==> config.mk <==
export PLATFORM = asap7
export DESIGN_NAME = filter_chain_seq
export DESIGN_NICKNAME = d
export VERILOG_FILES = /design/src/rtl/filter_chain_seq.sv
export SDC_FILE = /design/constraint.sdc
export NUM_CORES = 1
export LEC_CHECK = 0
export BUFFER_PORTS_ARGS = -buffer_cell BUFx2_ASAP7_75t_R
export CAP_MARGIN = 20
export CORE_ASPECT_RATIO = 0.7
export CORE_MARGIN = 1
export CORE_UTILIZATION = 46
export CORNER = WC
export CTS_BUF_LIST = BUFx8_ASAP7_75t_R
export DETAILED_ROUTE_END_ITERATION = 7
export GPL_TIMING_DRIVEN = 0
export PLACE_DENSITY = 0.72
export SYNTH_ARGS = -nofsm -noshare
export SYNTH_HDL_FRONTEND = slang
export SYNTH_SLANG_ARGS = --single-unit
==> constraint.sdc <==
# times in ps, capacitances in fF
create_clock -name clk -period 555 [get_ports clk]
set_input_delay 27.75 -clock clk [delete_from_list [all_inputs] [get_ports clk]]
set_output_delay 27.75 -clock clk [all_outputs]
set_load 1 [all_outputs]
==> src/rtl/filter_chain_seq.sv <==
// Sequencer that walks one codec sample through NSTAGE filter stages on a shared engine.
// Enabled stages are issued to the engine in order; bypassed or timed-out stages leave the sample untouched.
module filter_chain_seq #(
    parameter int W       = 24,
    parameter int NSTAGE  = 3,
    parameter int TIMEOUT = 255
) (
    input  logic              clk,
    input  logic              reset_n,
    input  logic              sample_trig,
    input  logic [W-1:0]      data_in,
    input  logic [NSTAGE-1:0] stage_en,
    input  logic              clr_err,
    output logic              eng_start,
    output logic [1:0]        eng_sel,
    output logic [W-1:0]      eng_din,
    input  logic              eng_done,
    input  logic [W-1:0]      eng_dout,
    output logic [W-1:0]      data_out,
    output logic              out_valid,
    output logic              busy,
    output logic              overrun,
    output logic              timeout_err
);

    localparam int         TW   = $clog2(TIMEOUT + 1);
    localparam logic [1:0] LAST = 2'(NSTAGE - 1);

    typedef enum logic [1:0] {
        S_IDLE,
        S_ISSUE,
        S_WAIT,
        S_DONE
    } state_t;

    state_t         r_state;
    logic [1:0]     r_idx;
    logic [W-1:0]   r_acc;
    logic [TW-1:0]  r_tcnt;
    logic [W-1:0]   r_data_out;
    logic           r_out_valid;
    logic           r_busy;
    logic           r_overrun;
    logic           r_timeout_err;

    logic           w_en_cur;
    logic           w_tmo;
    logic           w_advance;
    logic           w_last;
    logic [W-1:0]   w_next_acc;

    // The issue cycle counts toward the budget, so the stage gives up on its (TIMEOUT-1)th wait cycle.
    assign w_en_cur   = stage_en[r_idx];
    assign w_tmo      = (r_state == S_WAIT) && !eng_done && (r_tcnt == TW'(TIMEOUT - 2));
    assign w_advance  = ((r_state == S_ISSUE) && !w_en_cur) ||
                        ((r_state == S_WAIT) && (eng_done || w_tmo));
    assign w_last     = (r_idx == LAST);
    assign w_next_acc = ((r_state == S_WAIT) && eng_done) ? eng_dout : r_acc;

    // Start is decoded from the state register so the engine samples it on the edge that leaves ISSUE.
    assign eng_start   = (r_state == S_ISSUE) && w_en_cur;
    assign eng_sel     = eng_start ? r_idx : 2'd0;
    assign eng_din     = eng_start ? r_acc : '0;

    assign data_out    = r_data_out;
    assign out_valid   = r_out_valid;
    assign busy        = r_busy;
    assign overrun     = r_overrun;
    assign timeout_err = r_timeout_err;

    always_ff @(posedge clk) begin
        if (!reset_n) begin
            r_state       <= S_IDLE;
            r_idx         <= 2'd0;
            r_acc         <= '0;
            r_tcnt        <= '0;
            r_data_out    <= '0;
            r_out_valid   <= 1'b0;
            r_busy        <= 1'b0;
            r_overrun     <= 1'b0;
            r_timeout_err <= 1'b0;
        end else begin
            r_out_valid <= 1'b0;

            case (r_state)
                S_IDLE: begin
                    if (sample_trig) begin
                        r_acc   <= data_in;
                        r_idx   <= 2'd0;
                        r_busy  <= 1'b1;
                        r_state <= S_ISSUE;
                    end
                end
                S_ISSUE: begin
                    if (w_en_cur) begin
                        r_tcnt  <= '0;
                        r_state <= S_WAIT;
                    end
                end
                S_WAIT: begin
                    if (!eng_done && !w_tmo) begin
                        r_tcnt <= r_tcnt + 1'b1;
                    end
                end
                S_DONE: begin
                    r_busy  <= 1'b0;
                    r_state <= S_IDLE;
                end
                default: r_state <= S_IDLE;
            endcase

            // Shared step taken by a bypassed, completed or timed-out stage.
            if (w_advance) begin
                r_acc <= w_next_acc;
                if (w_last) begin
                    r_data_out  <= w_next_acc;
                    r_out_valid <= 1'b1;
                    r_state     <= S_DONE;
                end else begin
                    r_idx   <= r_idx + 2'd1;
                    r_state <= S_ISSUE;
                end
            end

            if (clr_err) begin
                r_overrun     <= 1'b0;
                r_timeout_err <= 1'b0;
            end
            if (sample_trig && (r_state != S_IDLE)) begin
                r_overrun <= 1'b1;
            end
            if (w_tmo) begin
                r_timeout_err <= 1'b1;
            end
        end
    end

endmodule

==> results of run 1 <==
## final cells by class
cell class | count | area (sq um) | share of cell area
Buffer | 76 | 6.69 | 0.102
Clock buffer | 10 | 1.75 | 0.0267
Clock inverter | 6 | 0.335 | 0.00511
Inverter | 39 | 1.71 | 0.0260
Multi-Input combinational cell | 266 | 26.4 | 0.403
Sequential cell | 64 | 18.7 | 0.285
Tap cell | 66 | 1.92 | 0.0294
Timing Repair Buffer | 111 | 8.09 | 0.123
## path summary, 6_finish.rpt
kind	start	to	cells after the start
setup / recovery	r_state[0]	r_acc[17]	8
hold reg to reg	r_tcnt[4]	r_tcnt[4]	2
hold / removal	sample_trig	overrun	3
setup reg to reg	r_state[0]	r_acc[17]	8
## synthesized netlist by cell type (6+ instances only)
cell,count,area (sq um)
OR3x1,7,0.612
AND3x1,10,0.875
NOR2x1,43,3.76
AND2x2,6,0.525
INVx1,39,1.71
OA211x2,47,5.48
AO21x1,18,1.57
NAND2x1,64,5.60
DFFHQNx1,64,18.7
OA21x2,41,4.18
BUFx6f,9,1.31
BUFx2,62,4.52
## metrics by stage
step                      hold slack, ps  instance area (sq um)
after global routing                19.2                   65.6
after CTS                          0.134                   65.4
after floorplan                     53.2                   53.4
after detailed placement            81.8                   63.3
final                               20.6                   65.6
after global placement              80.5                   63.3
## repair_timing
item | 4_1_cts | 5_1_grt
gates resized for setup | 2 | 1
endpoints found under the setup margin | 3 | 16
hold endpoints to repair | 0 | 1
setup buffers | 0 | 1
hold buffers | 0 | 1
pin swaps | 0 | 0
## cells by family after synthesis
group                  after synthesis  share of synthesized area
AO/OA/AOI/OAI                      119                      0.245
XOR/XNOR                             3                    0.00901
buffers and inverters              115                      0.156
flip-flops                          64                      0.349
AND/OR/NAND/NOR                    144                      0.240
## sequential cells by signal, indices dropped and copies added (netlist names)
signal	cells
r_idx	2
out_valid	1
overrun	1
data_out	24
r_tcnt	8
r_state	2
busy	1
r_acc	24
timeout_err	1
## layout by cell type, fill, tap and decap left out, drive strengths merged
master  instances
NAND2          64
OA31            1
INV            45
AND3           10
OR4             5
NOR2           43
AO211           1
OR2             1
OR3             7
AND2            6
OAI21           4
AO21           19
OR5             3
AOI211          1
AO33            1
AO22            3
OA21           41
XOR2            2
AO32            1
XNOR2           1
AND4            5
DFFHQN         64
BUF           197
OA211          47
## critical path: stages (launching register included)
cell and delay [ps]:
DFFHQNx1 113, INVx1 63, OR5x1 90, OA21x2 58, AND3x1 37, BUFx2 63, NAND2x1 27, OA211x2 41
BUFx2 27
## report_power, final
group	switching, mW	internal (mW)	leakage [nW]
clock	0.0395	0.0498	36.9
combinational	0.0521	0.0592	766
sequential	0.0135	0.128	169
total	0.105	0.237	971
## layer usage
metal	up-vias	part of all wire	global-route usage
M1	1690	-	-
M2	2320	0.41	0.222
M7	-	0	0
M3	319	0.43	0.172
M5	0	0.061	0.0413
M6	0	0	0
M4	88	0.095	0.0314
==> impl_metrics.yaml, run 1 <==
timing:
  post-route-period-util: 0.972
  tightest_slew_ps: 118
  setup_violations: 0
  setup_tns_ps: 0
  setup_slack_ps: 15.4
  rsz0062_at_grt: "false"
  finalCriticalPeriod_ps: 540
  slew_viol_final: 0
  clock.fmax_ghz: 1.85
  finalHoldViolations: 0
  relSlewSlack: 0.631
  finClkSkew_ps: 4.40
logic_synthesis:
  synth.net_count: 501
  synth_ff_type: "DFFHQNx1"
  ys_types: 29
  synth_area_sq_um: 53.4
  ys_ff_latch: 64
  avgSynthCellArea_sq_um: 0.120
  async_flop_share: 0
  yosysWarningCount: 1
  ys_seq_area_frac: 0.349
  synth_cells: 445
global_route:
  globalRouteOverflowTotal: 0
  grt_pass1_vias: 4185
  grt_pass1_wl_um: 1990
  grt.total_usage: 0.0950
  grt_max_degree: 11
cts:
  root_buffer: "BUFx8"
  cts_tree: "built"
  clock_path_buffers: 2
  clk_latency_ps: 75
  clk_pin_slew_worst_paths_ps: 20
  clock_sinks: 64
  cts_buffers: 9
  ctsHtreeMaxLevel: 3
cells_and_area:
  fin_cells: 638
  diodes: 0
  utilization: 0.573
  drive_gt1_frac: 0.528
  nNetsFinal: 623
  fillers: 679
  syn_to_final_growth_pct: 22.7
floorplanning:
  core-area_sq_um: 115
  die_w_um: 14.9
  die_h_um: 11.0
  rows: 33
  io_pins: 111
  fp.dieArea_sq_um: 164
  initial_core_util: 0.467
power:
  leakage_nw: 971
  vdd_ir_drop_max_uv: 1450
  total_power_mw: 0.343
  power_density_nw_per_um2: 5230
detailed_routing:
  wl_m4_um: 122
  routed_wl_um: 1290
  routedWlPerCell_um: 2.02
  drtAntennaViolNets: 0
  wl_m2_um: 530
  wl_m3_um: 555
  drc: 0
  dr.pass1.iters: 4
  vias_per_cell: 6.92
  vias: 4417
  drtIter0Drc: 80
place:
  place_hpwl_um: 982
  gp_congestion: 0.559
  io_buffer_count: 109
  preCtsSetupSlack_ps: 19.4
  placed_cells: 620
setup_path:
  worstSetupEndpointType: "flop"
  worst-path-max-fanout: 10
  path_class: "reg -> reg"
  critPathLaunchType: "flop"
  ff2ff_setup_slack_ps: 15
  cp.required_ps: 612
  arrival_ps: 596
min_path:
  hold_class: "in -> reg"
job:
  max_cap_violations: 0
outcome:
  status: "finished, final reports clean"
Power figures use the tool's default switching activity.
==> run 2: changes to the inputs <==
- CTS_BUF_LIST: BUFx8_ASAP7_75t_R -> unset
==> run 2 against run 1 <==
  * Final cell count grew 0.63%
  * First-iteration DRC count shrank 8.8%
  * Via count grew 1.0%
  * Fmax grew 0.91%
  * Clock power grew 4.4%
  * Die area is the same
  * Highest routed layer unchanged
==> impl_metrics.yaml, run 2 (synthesis results as in run 1) <==
outcome:
  status: "finished, final reports clean"
cells_and_area:
  syn_to_final_growth_pct: 23.5
  diodes: 0
  drive_gt1_frac: 0.538
  layout_common_cells: "176 x BUFx2, 64 x NAND2x1, 64 x DFFHQNx1, 47 x OA211x2, 43 x NOR2x1"
  seqCellArea_sq_um: 18.7
  fin_cells: 642
  fillers: 677
  multi_input_area_sq_um: 26.4
  layout_commonest_cell: "BUFx2"
  nNetsFinal: 627
floorplanning:
  initial_core_util: 0.467
  fp.dieArea_sq_um: 164
  io_pins: 111
  die_w_um: 14.9
  die_h_um: 11.0
  rows: 33
  core-area_sq_um: 115
setup_path:
  rr_endpoint: "r_acc[17]"
  worst-path-max-fanout: 10
  cp.required_ps: 527
  worstSetupEndpointType: "output pin"
  crit_path_top_delay_cell: "DFFHQNx1"
  crit_buf_inv: 4
  path_cells: "BUFx3 > INVx1 > AND3x1 > AO21x1 > NAND2x1 > OR2x2 > BUFx4f > NOR2x1 > BUFx2"
  r2r_cells: 8
  arrival_ps: 507
  cp_top_family: "buffers and inverters"
  path_class: "reg -> out"
  critPathLaunchType: "flop"
  ff2ff_setup_slack_ps: 27
  r2r_start: "r_tcnt[3]"
  max_stage_delay_ps: 77
detailed_routing:
  routed_wl_um: 1300
  drtIter0Drc: 73
  drc: 0
  drtAntennaViolNets: 0
  vias_per_cell: 6.95
  vias: 4463
  dr.pass1.iters: 4
  routedWlPerCell_um: 2.02
power:
  vdd_ir_drop_max_uv: 1740
  power_density_nw_per_um2: 5260
  leakage_nw: 980
place:
  placed_cells: 620
  place_hpwl_um: 982
  io_buffer_count: 109
  gp_congestion: 0.559
timing:
  finClkSkew_ps: 6.69
  whs_ps: 5.13
  finalCriticalPeriod_ps: 535
  post-route-period-util: 0.963
  relSlewSlack: 0.633
  setup_violations: 0
  setup_tns_ps: 0
  tightest_slew_ps: 118
  finalHoldViolations: 0
  slew_viol_final: 0
  clock.fmax_ghz: 1.87
  rsz0062_at_grt: "false"
global_route:
  globalRouteOverflowTotal: 0
  grt_pass1_vias: 4194
  grt.total_usage: 0.0958
  grt_pass1_wl_um: 2000
  grt_max_degree: 11
cts:
  clock_path_buffers: 2
  root_buffer: "BUFx4"
  cts_buffers: 9
  clk_latency_ps: 92
  clock_sinks: 64
  cts_tree: "built"
  clk_pin_slew_worst_paths_ps: 31
  ctsHtreeMaxLevel: 3
min_path:
  hold_depth: 4
  hp-start: "clr_err"
  hold_class: "in -> reg"
  whs_endpoint: "timeout_err"
job:
  max_cap_violations: 0
run 2: cell count changes in the layout (fill, tap and decap cells not counted), moves of 2 or more:
cell,change
BUFx8,-10
BUFx4,+9
BUFx2,+6
BUFx4f,+4
INVx1,-4
BUFx10,+2
BUFx3,-2
run 2: worst reg2reg max path, stage by stage (launching register included):
cell,delay (ps)
DFFHQNx1,99
OR3x1,63
OR5x1,92
OA21x2,57
AND3x1,37
BUFx2,63
NAND2x1,29
OA211x2,42
BUFx2,28
run 2: layout make-up:
| class | count | share of cell area |
|---|---|---|
| Multi-Input combinational cell | 266 | 0.400 |
| Tap cell | 66 | 0.0292 |
| Clock buffer | 16 | 0.0318 |
| Sequential cell | 64 | 0.283 |
| Timing Repair Buffer | 115 | 0.127 |
| Buffer | 76 | 0.103 |
| Inverter | 39 | 0.0261 |
run 2: report_power, final:
| group | total (mW) | internal [mW] | switching (mW) |
|---|---|---|---|
| logic | 0.113 | 0.0598 | 0.0525 |
| clock network | 0.0932 | 0.0552 | 0.0379 |
| registers | 0.141 | 0.127 | 0.0136 |
run 2: worst max path at each step:
| stage | from | to | depth (start not counted) |
|---|---|---|---|
| 4_1_cts | r_idx[0] | eng_din[23] | 9 |
| 3_3_place_gp | r_state[0] | r_acc[14] | 8 |
| 2_1_floorplan | r_state[0] | data_out[23] | 8 |
| 5_1_grt | r_idx[1] | eng_din[21] | 8 |
| 3_5_place_dp | r_state[0] | r_acc[17] | 8 |
| 6_report | r_idx[0] | eng_din[21] | 9 |
run 2: timing repair:
item	4_1_cts	5_1_grt
setup endpoints to repair	27	28
hold endpoints to repair	2	2
gates cloned	0	0
setup buffers	2	0
hold buffers	2	2
resized for setup	2	6
run 2: metal layers:
| layer | routed length [um] | vias to the layer above | GRT usage |
|---|---|---|---|
| M4 | 112 | 91 | 0.0305 |
| M3 | 567 | 311 | 0.174 |
| M7 | 0 | - | 0 |
| M5 | 81 | 0 | 0.0428 |
| M2 | 538 | 2363 | 0.223 |
| M1 | - | 1698 | - |
| M6 | 0 | 0 | 0 |
run 2: stage by stage:
stage / area, sq um / utilization / worst slack (ps) / power [mW]
6_report: 66.0 / 0.576 / 20.3 / 0.347
5_1_grt: 66.0 / 0.576 / 3.04 / 0.357
4_1_cts: 65.7 / 0.574 / 0.0920 / 0.346
3_5_place_dp: 63.3 / 0.553 / 19.4 / 0.255
3_3_place_gp: 63.3 / 0.553 / 23.4 / 0.254
2_1_floorplan: 53.4 / - / 60.4 / 0.234
==> run 3: changes to the inputs <==
- ABC_AREA: unset -> 1
- GPL_TIMING_DRIVEN: 0 -> unset
- PLACE_DENSITY: 0.72 -> 0.71
==> run 3 against run 2 <==
  * Largest cell class unchanged
  * Global-route usage rose by 0.21 points
  * Critical path type is now reg -> reg
  * Cell area rose by 8.1%
  * Sequential power fell by 9.9%
  * Critical endpoint is now data_out[18]
==> impl_metrics.yaml, run 3 <==
timing:
  clock.fmax_ghz: 1.89
  setup_slack_ps: 25.5
  post-route-period-util: 0.954
  rsz0062_at_grt: "false"
  slew_viol_final: 0
  finalHoldViolations: 0
  finalCriticalPeriod_ps: 530
  setup_tns_ps: 0
  tightest_slew_ps: 228
  finClkSkew_ps: 6.75
  relSlewSlack: 0.288
  setup_violations: 0
place:
  place_hpwl_um: 1000
  io_buffer_count: 110
  placed_area_sq_um: 66.4
  gp_congestion: 0.551
  preCtsSetupSlack_ps: 21.1
cts:
  ctsHtreeMaxLevel: 3
  clk_latency_ps: 91
  root_buffer: "BUFx4"
  cts_tree: "built"
  cts_buffers: 9
  clock_path_buffers: 2
  clk_pin_slew_worst_paths_ps: 33
  clock_sinks: 64
floorplanning:
  core-area_sq_um: 122
  initial_core_util: 0.471
  io_pins: 111
  die_w_um: 15.4
  fp.dieArea_sq_um: 175
  die_h_um: 11.4
  rows: 34
cells_and_area:
  seqCellArea_sq_um: 18.7
  diodes: 0
  finalInstanceArea_sq_um: 71.4
  layout_commonest_cell: "BUFx2"
  fillers: 661
  drive_gt1_frac: 0.343
  syn_to_final_growth_pct: 23.8
  layout_common_cells: "159 x BUFx2, 99 x NOR2x1, 68 x INVx1, 63 x DFFHQNx1, 57 x OAI21x1"
  utilization: 0.583
  nNetsFinal: 705
  multi_input_area_sq_um: 33.1
detailed_routing:
  drc: 0
  wl_m2_um: 538
  dr.pass1.iters: 3
  wl_m4_um: 169
  routedWlPerCell_um: 1.88
  wl_m3_um: 594
  vias: 4694
  routed_wl_um: 1360
  vias_per_cell: 6.50
  drtAntennaViolNets: 0
  top_layer: "M5"
  drtIter0Drc: 36
logic_synthesis:
  ys_types: 22
  ys_ff_latch: 64
  yosysMostFrequentCell: "NOR2x1"
  async_flop_share: 0
  synth_ff_type: "DFFHQNx1"
  synth_top_area_frac: 0.324
  synth_cells: 501
  avgSynthCellArea_sq_um: 0.115
  synth.net_count: 557
  synthTopCellsByArea: "DFFHQNx1 32%, NOR2x1 15%, OAI21x1 12%"
  synth_area_sq_um: 57.6
  synth.cells.most_frequent: "99 x NOR2x1, 69 x INVx1, 64 x DFFHQNx1"
  synth_top_area_cell: "DFFHQNx1"
  yosysWarningCount: 1
  ys_seq_area_frac: 0.324
setup_path:
  cp.required_ps: 638
  path_class: "reg -> reg"
  worst-path-max-fanout: 29
  critPathLaunchType: "flop"
  arrival_ps: 613
  worstSetupEndpointType: "flop"
outcome:
  status: "finished, final reports clean"
global_route:
  grt_pass1_vias: 4639
  grt.total_usage: 0.0979
  grt_max_degree: 40
  grt_pass1_wl_um: 2140
  globalRouteOverflowTotal: 0
job:
  max_cap_violations: 0
power:
  leakage_nw: 919
  power_density_nw_per_um2: 4170
  total_power_mw: 0.298
  vdd_ir_drop_max_uv: 1430
min_path:
  hold_class: "in -> reg"
==> run 3: cell types whose count changed in the layout (fill, tap and decap cells not counted), sizes merged, moves of 28 or more <==
cell and delta:
OAI21 +53, OA211 -47, NAND2 -28, NOR2 +58, INV +37, AOI21 +34
==> run 3: worst paths after layout <==
check                                  from            to  slack [ps]  cells after the start
worst max-delay path             r_state[1]  data_out[18]          25                     10
worst min-delay path            eng_dout[0]      r_acc[0]           4                      4
worst max register to register   r_state[1]  data_out[18]          25                     10
worst min register to register    r_acc[22]     r_acc[22]          87                      1
==> run 3: cell families after synthesis <==
kind of cell           after synthesis  share of synthesized area
DFF                                 64                      0.324
and+or+nand+nor                    184                      0.295
buffers and inverters              104                      0.102
AOI/OAI and AO/OA                  149                      0.280
==> run 3: power by group <==
group	internal (mW)	switching, mW
Combinational	0.0333	0.0496
Sequential	0.120	0.00730
Clock	0.0494	0.0376
Total	0.202	0.0945
==> run 3: final cells by class <==
cell class	count	share of cell area
multi-input cells	333	0.464
clock buffers	16	0.0274
flip-flops and latches	64	0.262
inverters	76	0.0484
repair buffers	165	0.171
well taps	68	0.0278
==> run 3: timing repair <==
action / in CTS / in global routing
setup buffers: 0 / 3
endpoints found under the hold margin: 36 / 0
endpoints found under the setup margin: 0 / 20
hold buffers: 37 / 0
resized for setup: 0 / 2
==> run 3: critical path: stages, from the launching register on <==
cell and delay, ps:
DFFHQNx1 114, INVx3 26, NAND2x2 41, NOR2x2 26, BUFx4 77, AOI21x1 54
AOI21x1 29, BUFx2 61, NAND2x2 30, BUFx6f 42, OAI21x1 16
==> run 3: layer usage <==
layer | track usage | vias to the layer above
M7 | 0 | -
M5 | 0.0251 | 0
M2 | 0.226 | 2433
M3 | 0.186 | 305
M6 | 0 | 0
M1 | - | 1888
M4 | 0.0409 | 68
==> run 3: stage by stage <==
stage               hold slack [ps]  cells
floorplan                      45.5    501
global placement               75.3    666
detailed placement             75.8    666
CTS                            3.20    719
global route                   2.08    722
finish                         3.74    722
